<file path="config.mk">
export PLATFORM = asap7
export DESIGN_NAME = demux4_dispatch
export DESIGN_NICKNAME = d
export VERILOG_FILES = /design/src/rtl/demux4_pkg.sv /design/src/rtl/demux4_slot.sv /design/src/rtl/demux4_dispatch.sv
export SDC_FILE = /design/constraint.sdc
export NUM_CORES = 1
export LEC_CHECK = 0
export BUFFER_PORTS_ARGS = -buffer_cell BUFx2_ASAP7_75t_R
export CAP_MARGIN = 0
export CORE_ASPECT_RATIO = 1.75
export CORE_UTILIZATION = 55
export CORNER = BC
export CTS_CLUSTER_SIZE = 10
export DETAILED_ROUTE_END_ITERATION = 10
export PLACE_DENSITY = 0.83
export SLEW_MARGIN = 20
export SYNTH_ARGS = -nofsm -noshare
export SYNTH_HDL_FRONTEND = slang
export SYNTH_SLANG_ARGS = --single-unit
</file>
<file path="constraint.sdc">
# times in ps, capacitances in fF
create_clock -name clk -period 320 [get_ports clk]
set_input_delay 16 -clock clk [delete_from_list [all_inputs] [get_ports clk]]
set_output_delay 16 -clock clk [all_outputs]
set_load 1 [all_outputs]
</file>
<file path="src/rtl/demux4_pkg.sv">
// demux4_pkg: shared constants and types for the 1-to-4 dispatch demultiplexer.
//   CH_NUM   number of output channels
//   SEL_W    width of a channel select
//   ch_sel_t channel index type (used for in_sel, rr_ptr and the decoded target)
package demux4_pkg;

    localparam int CH_NUM = 4;
    localparam int SEL_W  = 2;

    typedef logic [SEL_W-1:0] ch_sel_t;

    // Round-robin successor; wraps naturally at CH_NUM because CH_NUM == 2**SEL_W.
    function automatic ch_sel_t next_ch(input ch_sel_t cur);
        return cur + ch_sel_t'(1);
    endfunction

endpackage

</file>
<file path="src/rtl/demux4_slot.sv">
// demux4_slot: one-entry registered slot with valid/ready on both sides.
//   clk, rst_n         clock, asynchronous active-low reset
//   in_valid/in_ready  upstream handshake (in_ready = empty or draining this cycle)
//   in_data            beat payload, captured on accept
//   out_valid          slot holds a beat
//   out_ready          consumer takes the held beat this cycle
//   out_data           held beat, stable while out_valid & ~out_ready
module demux4_slot #(
    parameter int DATA_W = 8
) (
    input  logic              clk,
    input  logic              rst_n,
    input  logic              in_valid,
    output logic              in_ready,
    input  logic [DATA_W-1:0] in_data,
    output logic              out_valid,
    input  logic              out_ready,
    output logic [DATA_W-1:0] out_data
);

    logic load;

    // Draining and refilling in the same cycle keeps the slot full with no bubble.
    assign in_ready = ~out_valid | out_ready;
    assign load     = in_valid & in_ready;

    always_ff @(posedge clk or negedge rst_n) begin
        if (!rst_n) begin
            out_valid <= 1'b0;
            out_data  <= '0;
        end else begin
            if (load) begin
                out_valid <= 1'b1;
                out_data  <= in_data;
            end else if (out_ready) begin
                out_valid <= 1'b0;
            end
        end
    end

endmodule

</file>
<file path="src/rtl/demux4_dispatch.sv">
// demux4_dispatch: steers one valid/ready input stream into one of four
// one-entry output slots, chosen by in_sel or by an internal round-robin pointer.
//   clk, rst_n           clock, asynchronous active-low reset
//   in_valid/in_ready    producer handshake; in_ready follows the target slot only
//   in_data              beat payload
//   in_sel               explicit target channel when rr_en = 0
//   rr_en                1: target is rr_ptr, which advances on every accepted beat
//   out_valid/out_ready  per-channel consumer handshake (bit i = channel i)
//   out_data             channel i at [i*DATA_W +: DATA_W]
//   rr_ptr               current round-robin pointer
module demux4_dispatch
    import demux4_pkg::*;
#(
    parameter int DATA_W = 8
) (
    input  logic                     clk,
    input  logic                     rst_n,
    input  logic                     in_valid,
    output logic                     in_ready,
    input  logic [DATA_W-1:0]        in_data,
    input  logic [SEL_W-1:0]         in_sel,
    input  logic                     rr_en,
    output logic [CH_NUM-1:0]        out_valid,
    input  logic [CH_NUM-1:0]        out_ready,
    output logic [CH_NUM*DATA_W-1:0] out_data,
    output logic [SEL_W-1:0]         rr_ptr
);

    ch_sel_t             tgt;
    logic [CH_NUM-1:0]   slot_ready;
    logic [CH_NUM-1:0]   slot_valid_in;
    logic                accept;

    assign tgt      = rr_en ? rr_ptr : in_sel;
    assign in_ready = slot_ready[tgt];
    assign accept   = in_valid & in_ready;

    // Only the targeted slot sees in_valid; the others keep draining independently.
    for (genvar i = 0; i < CH_NUM; i++) begin : g_slot
        assign slot_valid_in[i] = in_valid & (tgt == ch_sel_t'(i));

        demux4_slot #(
            .DATA_W (DATA_W)
        ) u_slot (
            .clk       (clk),
            .rst_n     (rst_n),
            .in_valid  (slot_valid_in[i]),
            .in_ready  (slot_ready[i]),
            .in_data   (in_data),
            .out_valid (out_valid[i]),
            .out_ready (out_ready[i]),
            .out_data  (out_data[i*DATA_W +: DATA_W])
        );
    end

    // Strict order: a full target blocks the producer rather than skipping ahead.
    always_ff @(posedge clk or negedge rst_n) begin
        if (!rst_n) begin
            rr_ptr <= '0;
        end else if (accept && rr_en) begin
            rr_ptr <= next_ch(rr_ptr);
        end
    end

endmodule

</file>
Yosys cells after proc, flatten, opt, wreduce, memory -nomap -nowiden

Cells that the tools add are included.

Add/sub/neg operators: 1
Magnitude comparators: 1
Equal/unequal tests: 3
Muxes and demuxes: 11
Bitwise operators: 17
Reduce and logical (&&, ||, !) cells: 6

Operators with widths:

| operator                                                              | count |
|---|---|
| 1-bit bitwise AND                                                     | 9 |
| 1-bit two-way mux                                                     | 9 |
| 2-bit nonzero test                                                    | 4 |
| 2-bit == test (second input constant)                                 | 2 |
| 1-bit inverter                                                        | 4 |
| 1-bit bitwise OR                                                      | 4 |
| 2-bit by 3-bit < comparator with 1-bit output (second input constant) | 1 |
| 2-bit by 1-bit adder with 2-bit output (second input constant)        | 1 |
| 1-bit binary-select mux with 2-bit select                             | 1 |
| 2-bit by 1-bit == test with 1-bit output (second input constant)      | 1 |
| 2-bit logical NOT                                                     | 1 |
| 2-bit two-way mux                                                     | 1 |
| 1-bit logical AND                                                     | 1 |

Register bits after elaboration: 38

Logic depth before layout (Yosys ltp)

Gate-level depths: netlist of run 1.

Word-level depth: 6
Gate-level depth with buffers: 7
Depth with buffers taken out: 5

Cells and area by module

A second synthesis of run 1 with hierarchy kept.

Cells, all modules: 201
Area, all modules: 29.291 µm²

Modules (own cells, without submodules):

| module          | times used | cells each | area an instance (µm²) | sequential area each (µm²) |
|---|---|---|---|---|
| demux4_slot     | 4          | 42         | 6.342                  | 3.412 |
| demux4_dispatch | 1          | 33         | 3.922                  | 0.758 |

Worst setup path after synthesis of run 1

OpenSTA, ideal clock, no wires.

Path type: register -> register
Start point: reg rr_ptr[1]
End point: reg g_slot[3].u_slot.out_data[0]
Setup time: 14.7 ps
Arrival: 157.0 ps
Required time: 305.3 ps
Setup slack: 148.3 ps
Cell stages (with the launch flop): 8
Path buffers: 2
Clock period less this slack: 171.7 ps
Cells stage by stage: DFFASRHQNx1 INVx4 AND2x4 OA21x2 BUFx6f BUFx12f AND3x1 AO21x2

Longest elaborated chain between the ends: 4

Ends and longest elaborated chain:

| element                | line                  | RTL |
|---|---|---|
| start, declared        | demux4_dispatch.sv:26 | `output logic [SEL_W-1:0] rr_ptr` |
| start signal, assigned | demux4_dispatch.sv:61 | `rr_ptr <= next_ch(rr_ptr);` |
| 2-bit two-way mux      | demux4_dispatch.sv:34 | `assign tgt = rr_en ? rr_ptr : in_sel;` |
| 2-bit == test          | demux4_dispatch.sv:40 | `assign slot_valid_in[i] = in_valid & (tgt == ch_sel_t'(i));` |
| 1-bit bitwise AND      | demux4_dispatch.sv:40 |  |
| 1-bit bitwise AND      | demux4_slot.sv:25     | `assign load = in_valid & in_ready;` |
| end signal, assigned   | demux4_slot.sv:34     | `out_data <= in_data;` |
| end, declared          | demux4_slot.sv:18     | `output logic [DATA_W-1:0] out_data` |

No other way between the ends.
A chain may end at the register's enable or synchronous reset.

Worst setup path in the final report of run 1

Start point: reg rr_ptr[0]
End point: out in_ready

Longest elaborated chain between the ends: 3

Ends and longest elaborated chain:

| element                                   | line                  | RTL |
|---|---|---|
| 2-bit two-way mux                         | demux4_dispatch.sv:34 |  |
| 1-bit binary-select mux with 2-bit select | demux4_dispatch.sv:35 | `assign in_ready = slot_ready[tgt];` |
| 1-bit two-way mux (implied by the code)   | demux4_dispatch.sv:35 |  |
| end, declared                             | demux4_dispatch.sv:19 | `output logic in_ready,` |

No other way between the ends. The select of a mux whose other input is x is not followed.

==> flow_metrics.py, run 1 <==
metrics = {
    "logic_synthesis": {
        "synthTopCellsByCount": "38 x DFFASRHQNx1, 37 x INVx1, 32 x AND3x1",
        "postSynthAreaPerCell_um2": 0.1448,
        "yosysUniqueCellTypes": 30,
        "synth_area_leader_cell": "DFFASRHQNx1",
        "yosys_most_used_dff": "DFFASRHQNx1",
        "async_flop_share": 1.000,
        "synth_top_area_frac": 0.5236,
        "ys_ff_latch": 38,
        "syn_area_um2": 27.51,
        "synth_warnings": 1,
        "yosysSeqAreaShare": 0.5236,
        "synth_most_common_cell": "DFFASRHQNx1",
        "synthCells": 190,
        "synth_area_leaders": "DFFASRHQNx1 52%, AND3x1 10%, AO21x1 7.3%",
    },
    "clock_network": {
        "post_cts_resize_count": 0,
        "htree_num_levels": 2,
        "cts_sinks": 38,
        "cts_tree": "done",
        "clk_pin_slew_ps": 27,
        "clk_path_buf_depth": 2,
        "clock_latency_ps": 39,
        "cts_setup_buffers": 0,
        "numCtsBuffers": 5,
        "cts_root_buffer": "BUFx2",
    },
    "setup_path": {
        "cp.required_ps": 304,
        "crit_arrival_ps": 212,
        "start_kind": "flip-flop",
        "endpoint_kind": "primary output",
        "rr_worst_depth": 5,
        "worstSetupPathType": "reg -> out",
        "worst-path-max-fanout": 11,
    },
    "layout": {
        "fin_util": 0.7380,
        "drive_gt1_frac": 0.3682,
        "antenna_cells": 0,
        "syn2layout_area_growth_pct": 30.31,
        "fin_nets": 313,
        "finalNonFillerCells": 364,
    },
    "worst_hold_path": {
        "hp-class": "in -> reg",
        "hold_depth": 3,
    },
    "floorplan": {
        "dieArea_um2": 83.42,
        "die_x_um": 7.346,
        "core_area_um2": 48.58,
        "die_y_um": 11.36,
        "rows": 34,
        "start_util": 0.5663,
        "io_pins": 57,
    },
    "sta": {
        "maxSlewHeadroom": 0.6130,
        "setup_tns_ps": 0,
        "slew_violations": 0,
        "finalCriticalPeriod_ps": 228.4,
        "period_share": 0.7136,
        "max_clock_freq_ghz": 4.379,
        "worst_pin_slew_ps": 123.8,
        "finalClockSkew_ps": 3.744,
        "rsz0062_at_grt": "no",
        "finalSetupViolations": 0,
        "setup_slack_ps": 91.63,
        "finalHoldViolCount": 0,
    },
    "drt": {
        "vias_per_cell": 5.610,
        "drtIter0Drc": 88,
        "m4WireLength_um": 50,
        "remaining_drc_errors": 0,
        "wl_per_cell_um": 1.511,
        "drtPass1Iterations": 3,
        "wirelength_um": 550,
        "wirelength_m2_um": 169,
        "vias": 2042,
        "detail-route-antenna-nets": 0,
        "m3_length_um": 294,
    },
    "place": {
        "routabilityCongestion": 0.5355,
        "portBuffers": 56,
        "dp_worst_setup_slack_ps": 136.5,
        "placedCellCount": 340,
        "hpwl_um": 428.3,
    },
    "global_routing": {
        "grt_max_degree": 39,
        "grt_pass1_vias": 2006,
        "grt-ovfl-total": 0,
        "grt_use_total": 0.08593,
        "grt_first_pass_wirelength_um": 893,
    },
    "power_and_ir_drop": {
        "totalPowerFinal_mw": 0.7915,
        "p_leak_nw": 15.61,
        "ir_drop_uv": 7054,
        "power_density_nw_per_um2": 22080,
    },
    "outcome": {
        "status": "finished clean",
    },
    "job": {
        "maxCapViolCount": 0,
    },
}
## registers in the layout (all words and copies together), names as in the netlist
register	cells
g_slot.u_slot.out_data	32
rr_ptr	2
g_slot.u_slot.out_valid	4
## per-stage QoR
stage                     hold slack, ps  area (µm²)
after floorplan                  -0.9035       29.13
final                              1.670       35.85
after global placement             26.03       34.00
after detailed placement           26.21       34.00
after CTS                        0.03714       35.71
after global routing              0.2778       35.85
## power breakdown
group | internal [mW] | switching [mW] | leakage [nW]
Sequential | 0.294 | 0.0350 | 4.32
Clock | 0.0386 | 0.0599 | 0.468
Combinational | 0.188 | 0.176 | 10.8
## kinds of logic (layout without fill, tap and decap cells)
group,after synthesis,after routing,synth area share
AND/OR/NAND/NOR,52,52,0.1849
buffers and inverters,51,120,0.1113
AO/OA/AOI/OAI,47,47,0.1728
flip-flops,38,38,0.5236
other,1,38,0.001590
XOR/XNOR,1,1,0.005829
## cell usage in the layout, fill, tap and decap left out
cell | netlist | final
OA211x2 | 2 | 2
AO21x1 | 23 | 23
INVx4 | 2 | 2
OR3x2 | 1 | 1
AND4x1 | 1 | 1
OA22x2 | 2 | 2
AO221x1 | 1 | 1
BUFx8 | 0 | 1
INVx3 | 1 | 3
XNOR2x2 | 1 | 1
AND3x1 | 32 | 32
AND2x4 | 3 | 3
OR4x1 | 1 | 1
INVx1 | 37 | 37
NAND2x2 | 2 | 2
NOR3x2 | 1 | 1
OA21x2 | 3 | 3
AO22x1 | 2 | 2
AND2x2 | 2 | 2
BUFx2 | 4 | 77
NAND2x1 | 4 | 4
TIEHIx1 | 1 | 38
AO21x2 | 9 | 9
OAI21x1 | 5 | 5
DFFASRHQNx1 | 38 | 38
NOR2x1 | 1 | 1
OR3x1 | 4 | 4
## worst max-delay path, cell delays in order (launching register included)
cell         delay (ps)
DFFASRHQNx1          53
INVx3                11
NAND2x1               9
OA211x2              39
OR4x1                31
AND2x4               14
BUFx2                13
## final cells by class
| cell class | instances | area, µm² |
|---|---|---|
| Clock inverter | 2 | 0.1458 |
| Sequential cell | 38 | 14.41 |
| Tie cell | 38 | 1.662 |
| Multi-Input combinational cell | 100 | 10.00 |
| Tap cell | 68 | 1.983 |
| Clock buffer | 6 | 0.5395 |
| Inverter | 40 | 1.866 |
| Timing Repair Buffer | 72 | 5.249 |
| Fill cell | 263 | 12.73 |
## what timing repair did
item	in CTS	in global routing
hold buffers	14	2
hold endpoints to repair	50	4
endpoints found under the setup margin	0	0
## final timing paths
path | slack (ps) | startpoint | to
max reg2reg | 127 | rr_ptr[1] | g_slot[3].u_slot.out_data[1]
min reg2reg | 43 | g_slot[3].u_slot.out_valid | g_slot[3].u_slot.out_valid
max | 92 | rr_ptr[0] | in_ready
min | 2 | in_data[2] | g_slot[3].u_slot.out_data[2]
max in group asynchronous | 287 | rst_n | g_slot[0].u_slot.out_data[1]
min in group asynchronous | 5 | rst_n | g_slot[3].u_slot.out_data[4]
## routing by layer
metal,global-route usage,part of all wire
M2,0.1621,0.31
M3,0.1817,0.53
M4,0.03531,0.091
M5,0.04131,0.064
M6,0,0
M7,0,0
(Power assumes the default switching activity.)
==> run 2: changes to the inputs <==
--- a/config.mk
+++ b/config.mk
@@ -5,14 +5,15 @@
 export SDC_FILE = /design/constraint.sdc
 export NUM_CORES = 1
 export LEC_CHECK = 0
+export ABC_AREA = 1
 export BUFFER_PORTS_ARGS = -buffer_cell BUFx2_ASAP7_75t_R
 export CAP_MARGIN = 0
 export CORE_ASPECT_RATIO = 1.75
-export CORE_UTILIZATION = 55
+export CORE_UTILIZATION = 48
 export CORNER = BC
 export CTS_CLUSTER_SIZE = 10
 export DETAILED_ROUTE_END_ITERATION = 10
-export PLACE_DENSITY = 0.83
+export PLACE_DENSITY = 0.77
 export SLEW_MARGIN = 20
 export SYNTH_ARGS = -nofsm -noshare
 export SYNTH_HDL_FRONTEND = slang
==> constraint.sdc (replaced) <==
# times in ps, capacitances in fF
create_clock -name clk -period 190 [get_ports clk]
set_input_delay 9.5 -clock clk [delete_from_list [all_inputs] [get_ports clk]]
set_output_delay 9.5 -clock clk [all_outputs]
set_load 1 [all_outputs]
==> flow_metrics.py, run 2 <==
metrics = {
    "clock_network": {
        "numCtsBuffers": 5,
        "cts_root_buffer": "BUFx2",
        "clock_latency_ps": 38,
        "clk_pin_slew_ps": 25,
        "cts_sinks": 38,
        "clk_path_buf_depth": 2,
        "post_cts_resize_count": 0,
        "htree_num_levels": 2,
        "cts_tree": "done",
    },
    "outcome": {
        "violations": "hold timing",
        "status": "complete, but fails checks",
    },
    "setup_path": {
        "worst_path_largest_cell_delay_ps": 53,
        "rr_worst_depth": 7,
        "critical_path_buf_inv_count": 2,
        "worstSetupPathType": "reg -> reg",
        "rrSetupSlack_ps": 3,
        "worst-path-max-fanout": 17,
        "cpMostUsedCell": "NAND2x2",
        "cp.required_ps": 215,
        "crit_path_top_delay_cell": "DFFASRHQNx1",
        "worst_r2r_endpoint": "g_slot[1].u_slot.out_data[4]",
        "crit_arrival_ps": 212,
        "endpoint_kind": "flip-flop",
        "start_kind": "flip-flop",
        "critical-path-top-delay-family": "flip-flops",
        "reg2reg_from": "rr_ptr[1]",
        "crit_chain": "NAND2x2 -> OAI21x1 -> INVx4 -> BUFx6f -> NOR2x2 -> NAND2x2 -> OA21x2",
    },
    "drt": {
        "vias": 1970,
        "drtPass1Iterations": 3,
        "wl_per_cell_um": 1.403,
        "detail-route-antenna-nets": 0,
        "drtIter0Drc": 10,
        "wirelength_um": 554,
        "vias_per_cell": 4.987,
        "remaining_drc_errors": 0,
    },
    "logic_synthesis": {
        "synthCells": 190,
        "synth_area_leaders": "DFFASRHQNx1 53%, OA21x2 12%, NAND2x1 12%",
        "synthTopCellsByCount": "41 x INVx1, 38 x DFFASRHQNx1, 37 x NAND2x1",
        "ys_ff_latch": 38,
        "syn_area_um2": 27.38,
        "synth_warnings": 1,
        "synth_area_leader_cell": "DFFASRHQNx1",
        "yosysSeqAreaShare": 0.5261,
        "async_flop_share": 1.000,
        "postSynthAreaPerCell_um2": 0.1441,
        "yosys_most_used_dff": "DFFASRHQNx1",
        "yosysUniqueCellTypes": 18,
        "synth_most_common_cell": "INVx1",
        "synth_top_area_frac": 0.5261,
    },
    "layout": {
        "reg_top3": "g_slot.u_slot.out_data x32, g_slot.u_slot.out_valid x4, rr_ptr x2",
        "fin_util": 0.6974,
        "antenna_cells": 0,
        "final_cell_mix": "89 x BUFx2, 41 x INVx1, 38 x NAND2x1, 38 x DFFASRHQNx1, 38 x TIEHIx1",
        "largest_reg_flops": 32,
        "fillers": 285,
        "final_common_cell": "BUFx2",
        "stdcell_area_um2": 38.43,
        "syn2layout_area_growth_pct": 40.36,
        "finalNonFillerCells": 395,
        "fin_nets": 341,
        "regMostFlops": "g_slot.u_slot.out_data",
        "drive_gt1_frac": 0.4737,
    },
    "power_and_ir_drop": {
        "ir_drop_uv": 17170,
        "totalPowerFinal_mw": 1.545,
        "power_density_nw_per_um2": 40210,
        "p_leak_nw": 19.31,
    },
    "sta": {
        "finalHoldViolCount": 5,
        "rsz0062_at_grt": "yes",
        "finalCriticalPeriod_ps": 187.0,
        "finalClockSkew_ps": 3.067,
        "period_share": 0.9840,
        "max_clock_freq_ghz": 5.349,
        "worst_pin_slew_ps": 130.0,
        "slew_violations": 0,
        "finalSetupViolations": 0,
        "maxSlewHeadroom": 0.5939,
        "hold_slack_ps": -1.316,
    },
    "global_routing": {
        "grt_first_pass_wirelength_um": 843,
        "grt-ovfl-total": 0,
        "grt_use_total": 0.07079,
        "grt_pass1_vias": 1838,
        "grt_max_degree": 39,
    },
    "place": {
        "routabilityCongestion": 0.5111,
        "placedCellCount": 345,
        "placed_area_um2": 34.07,
        "portBuffers": 56,
        "hpwl_um": 375.1,
    },
    "floorplan": {
        "core_area_um2": 55.11,
        "die_x_um": 7.709,
        "start_util": 0.4968,
        "rows": 36,
        "io_pins": 57,
        "dieArea_um2": 92.44,
        "die_y_um": 11.99,
    },
    "job": {
        "maxCapViolCount": 0,
    },
    "worst_hold_path": {
        "hp-class": "in -> async",
    },
}
==> run 2: worst max path at each step <==
stage               slack, ps                            to  depth (start not counted)      start
floorplan                  14  g_slot[0].u_slot.out_data[0]                          7  rr_ptr[1]
global placement           11  g_slot[0].u_slot.out_data[0]                          6  rr_ptr[1]
detailed placement          9  g_slot[0].u_slot.out_data[0]                          6  rr_ptr[1]
CTS                       0.2                      in_ready                          5  rr_ptr[0]
global route             -0.9  g_slot[2].u_slot.out_data[4]                          7  rr_ptr[1]
finish                      3  g_slot[1].u_slot.out_data[4]                          7  rr_ptr[1]
==> run 2: per-stage QoR <==
| step | worst slack, ps | setup TNS [ps] |
|---|---|---|
| after CTS | 0.2265 | 0 |
| after detailed placement | 8.965 | 0 |
| after global placement | 11.16 | 0 |
| after global routing | -0.9418 | -5.518 |
| after floorplan | 13.89 | 0 |
| final | 3.040 | 0 |
==> run 2: final cells by class <==
class,instances,area (µm²),share of cell area
Tap cell,72,2.100,0.05463
Sequential cell,38,14.41,0.3748
Clock buffer,7,0.8311,0.02162
Tie cell,38,1.662,0.04325
Timing Repair Buffer,98,7.523,0.1958
Inverter,42,1.881,0.04894
Multi-Input combinational cell,100,10.03,0.2610
==> run 2: cells by family (layout without fill, tap and decap cells) <==
| kind of cell | count (synthesis) | in the layout | share of synthesized area |
|---|---|---|---|
| simple gates | 56 | 57 | 0.1938 |
| buf+inv | 52 | 147 | 0.1092 |
| compound gates | 41 | 41 | 0.1576 |
| flops | 38 | 38 | 0.5261 |
| xor+xnor | 2 | 2 | 0.01171 |
| other cells | 1 | 38 | 0.001597 |
==> run 2: what timing repair did <==
action | in CTS | in global routing
cloned | 0 | 1
endpoints found under the hold margin | 74 | 6
hold buffers | 25 | 3
pin swaps | 1 | 7
endpoints found under the setup margin | 1 | 24
setup buffers | 5 | 9
==> run 2: worst reg2reg max path: cells and delay by family, from the launching register on <==
| kind | cells | stage delay (ps) |
|---|---|---|
| AO/OA/AOI/OAI | 2 | 46 |
| buffers and inverters | 2 | 24 |
| flip-flops | 1 | 53 |
| AND/OR/NAND/NOR | 3 | 52 |
==> run 2: power breakdown <==
part | total [mW] | switching (mW) | internal, mW | leakage (nW)
Clock | 0.204 | 0.0974 | 0.107 | 0.674
Combinational | 0.708 | 0.293 | 0.415 | 14.0
Sequential | 0.633 | 0.113 | 0.520 | 4.63
Total | 1.55 | 0.504 | 1.04 | 19.3
==> run 2: per-layer routing <==
metal  vias up  routed length, µm  GRT usage
M4          34                 42    0.02160
M3         110                299     0.1499
M1         786                  -          -
M5           0                 31    0.03564
M7           -                  0          0
M2        1040                181     0.1369
M6           0                  0          0
==> run 3: changes to the inputs <==
--- a/config.mk
+++ b/config.mk
@@ -8,7 +8,7 @@
 export ABC_AREA = 1
 export BUFFER_PORTS_ARGS = -buffer_cell BUFx2_ASAP7_75t_R
 export CAP_MARGIN = 0
-export CORE_ASPECT_RATIO = 1.75
+export CORE_ASPECT_RATIO = 0.75
 export CORE_UTILIZATION = 48
 export CORNER = BC
 export CTS_CLUSTER_SIZE = 10
==> flow_metrics.py, run 3 (synthesis gave the netlist of run 2 again) <==
metrics = {
    "power_and_ir_drop": {
        "switchingPower_mw": 0.5082,
        "totalPowerFinal_mw": 1.548,
        "ir_drop_uv": 14860,
        "switching_share": 0.3284,
        "power.internal_mw": 1.039,
        "power_density_nw_per_um2": 41080,
        "pwr-share-seq": 0.408,
        "power_frac_comb": 0.462,
        "p_leak_nw": 19.49,
        "pwr-share-clk": 0.129,
    },
    "sta": {
        "rsz0062_at_grt": "yes",
        "max_clock_freq_ghz": 5.353,
        "finalCriticalPeriod_ps": 186.8,
        "slew_violations": 0,
        "worst_pin_slew_ps": 140.1,
        "period_share": 0.9833,
        "setup_slack_ps": 3.182,
        "finalClockSkew_ps": 3.098,
        "hold_slack_ps": -6.482,
        "maxSlewHeadroom": 0.5622,
        "finalSetupViolations": 0,
        "setup_tns_ps": 0,
        "finalHoldViolCount": 7,
    },
    "layout": {
        "final_common_cell": "BUFx2",
        "syn2layout_area_growth_pct": 37.59,
        "antenna_cells": 0,
        "largest_reg_flops": 32,
        "drive_gt1_frac": 0.4720,
        "finalNonFillerCells": 368,
        "final_cell_mix": "87 x BUFx2, 41 x INVx1, 38 x NAND2x1, 38 x DFFASRHQNx1, 38 x TIEHIx1",
        "reg_top3": "g_slot.u_slot.out_data x32, g_slot.u_slot.out_valid x4, rr_ptr x2",
        "fin_nets": 339,
        "regMostFlops": "g_slot.u_slot.out_data",
        "fillers": 308,
    },
    "setup_path": {
        "worst-path-max-fanout": 17,
        "cp.required_ps": 216,
        "start_kind": "flip-flop",
        "endpoint_kind": "flip-flop",
        "crit_arrival_ps": 213,
        "worstSetupPathType": "reg -> reg",
    },
    "drt": {
        "remaining_drc_errors": 0,
        "drtPass1Iterations": 3,
        "vias": 2025,
        "wl_per_cell_um": 1.527,
        "detail-route-antenna-nets": 0,
        "drtIter0Drc": 42,
        "wirelength_um": 562,
        "vias_per_cell": 5.503,
    },
    "clock_network": {
        "clk_pin_slew_ps": 25,
        "cts_sinks": 38,
        "clk_path_buf_depth": 2,
        "cts_tree": "done",
        "htree_num_levels": 2,
        "cts_root_buffer": "BUFx2",
        "numCtsBuffers": 5,
        "clock_latency_ps": 38,
    },
    "floorplan": {
        "dieArea_um2": 91.57,
        "core_area_um2": 53.99,
        "start_util": 0.5071,
        "die_x_um": 10.72,
        "rows": 23,
        "die_y_um": 8.541,
        "io_pins": 57,
    },
    "worst_hold_path": {
        "hp-class": "in -> async",
    },
    "job": {
        "maxCapViolCount": 0,
    },
    "place": {
        "placedCellCount": 320,
        "routabilityCongestion": 0.4964,
        "hpwl_um": 367.4,
        "dp_worst_setup_slack_ps": 13.68,
        "portBuffers": 56,
    },
    "global_routing": {
        "grt_first_pass_wirelength_um": 835,
        "grt_use_total": 0.07395,
        "grt_max_degree": 39,
        "grt-ovfl-total": 0,
        "grt_pass1_vias": 1877,
    },
    "outcome": {
        "status": "complete, but fails checks",
        "violations": "hold timing",
    },
}
run 3: changes by cell type in the layout (fill, tap and decap cells not counted):
cell / before / now
BUFx8: 0 / 1
BUFx3: 11 / 10
BUFx2: 89 / 87
BUFx6f: 3 / 5
BUFx12: 2 / 1
run 3: worst paths after layout:
check | slack (ps) | end | startpoint | depth (start not counted)
worst max-delay path | 3 | g_slot[2].u_slot.out_data[6] | rr_ptr[1] | 7
max in group asynchronous | 158 | rr_ptr[0] | rst_n | 2
worst max register to register | 3 | g_slot[2].u_slot.out_data[6] | rr_ptr[1] | 7
min in group clk | 10 | g_slot[3].u_slot.out_valid | out_ready[3] | 5
worst min register to register | 49 | g_slot[1].u_slot.out_data[0] | g_slot[1].u_slot.out_data[0] | 2
worst min-delay path | -6 | g_slot[3].u_slot.out_valid | rst_n | 2
run 3: power by group through the flow:
stage	Clock, mW	Combinational (mW)	Sequential [mW]
after floorplan	0	0.457	0.629
after global placement	0	0.642	0.646
after detailed placement	0	0.654	0.641
after CTS	0.202	0.684	0.634
after global routing	0.210	0.751	0.642
final	0.200	0.715	0.632
run 3: layer usage:
layer  vias up  GRT usage  wire, µm
M7           -          0         0
M6           0          0         0
M5           0    0.03673        38
M4          36    0.03462        66
M3         136     0.1325       249
M2        1070     0.1638       207
M1         783          -         -
run 3: cell type report:
cell class | instances | area, µm² | share of cell area
Tap cell | 46 | 1.341 | 0.03560
Timing Repair Buffer | 96 | 7.509 | 0.1993
Multi-Input combinational cell | 100 | 10.03 | 0.2663
Clock buffer | 8 | 0.8456 | 0.02245
Tie cell | 38 | 1.662 | 0.04412
Sequential cell | 38 | 14.41 | 0.3824
Inverter | 42 | 1.881 | 0.04992
run 3: worst max-delay path, stage by stage (launching register included):
cell and delay [ps]:
DFFASRHQNx1 52, NAND2x2 14, OAI21x1 18, BUFx3 20, NOR2x1 12, NAND2x2 23, NAND2x1 15, OA21x2 17
run 3: metrics by stage:
step                cell area, µm²  hold slack, ps  utilization
floorplan                    29.00          -7.404            -
global placement             33.40           29.85       0.6187
detailed placement           33.40           29.95       0.6187
CTS                          36.49          0.3357       0.6759
global route                 37.67           1.392       0.6978
finish                       37.67          -6.482       0.6978
run 3: what timing repair did:
item	CTS	global route
hold buffers	24	1
setup endpoints to repair	1	26
pin swaps	5	2
gates cloned	0	1
setup buffers	5	9
hold endpoints to repair	74	1
gates resized for setup	0	0
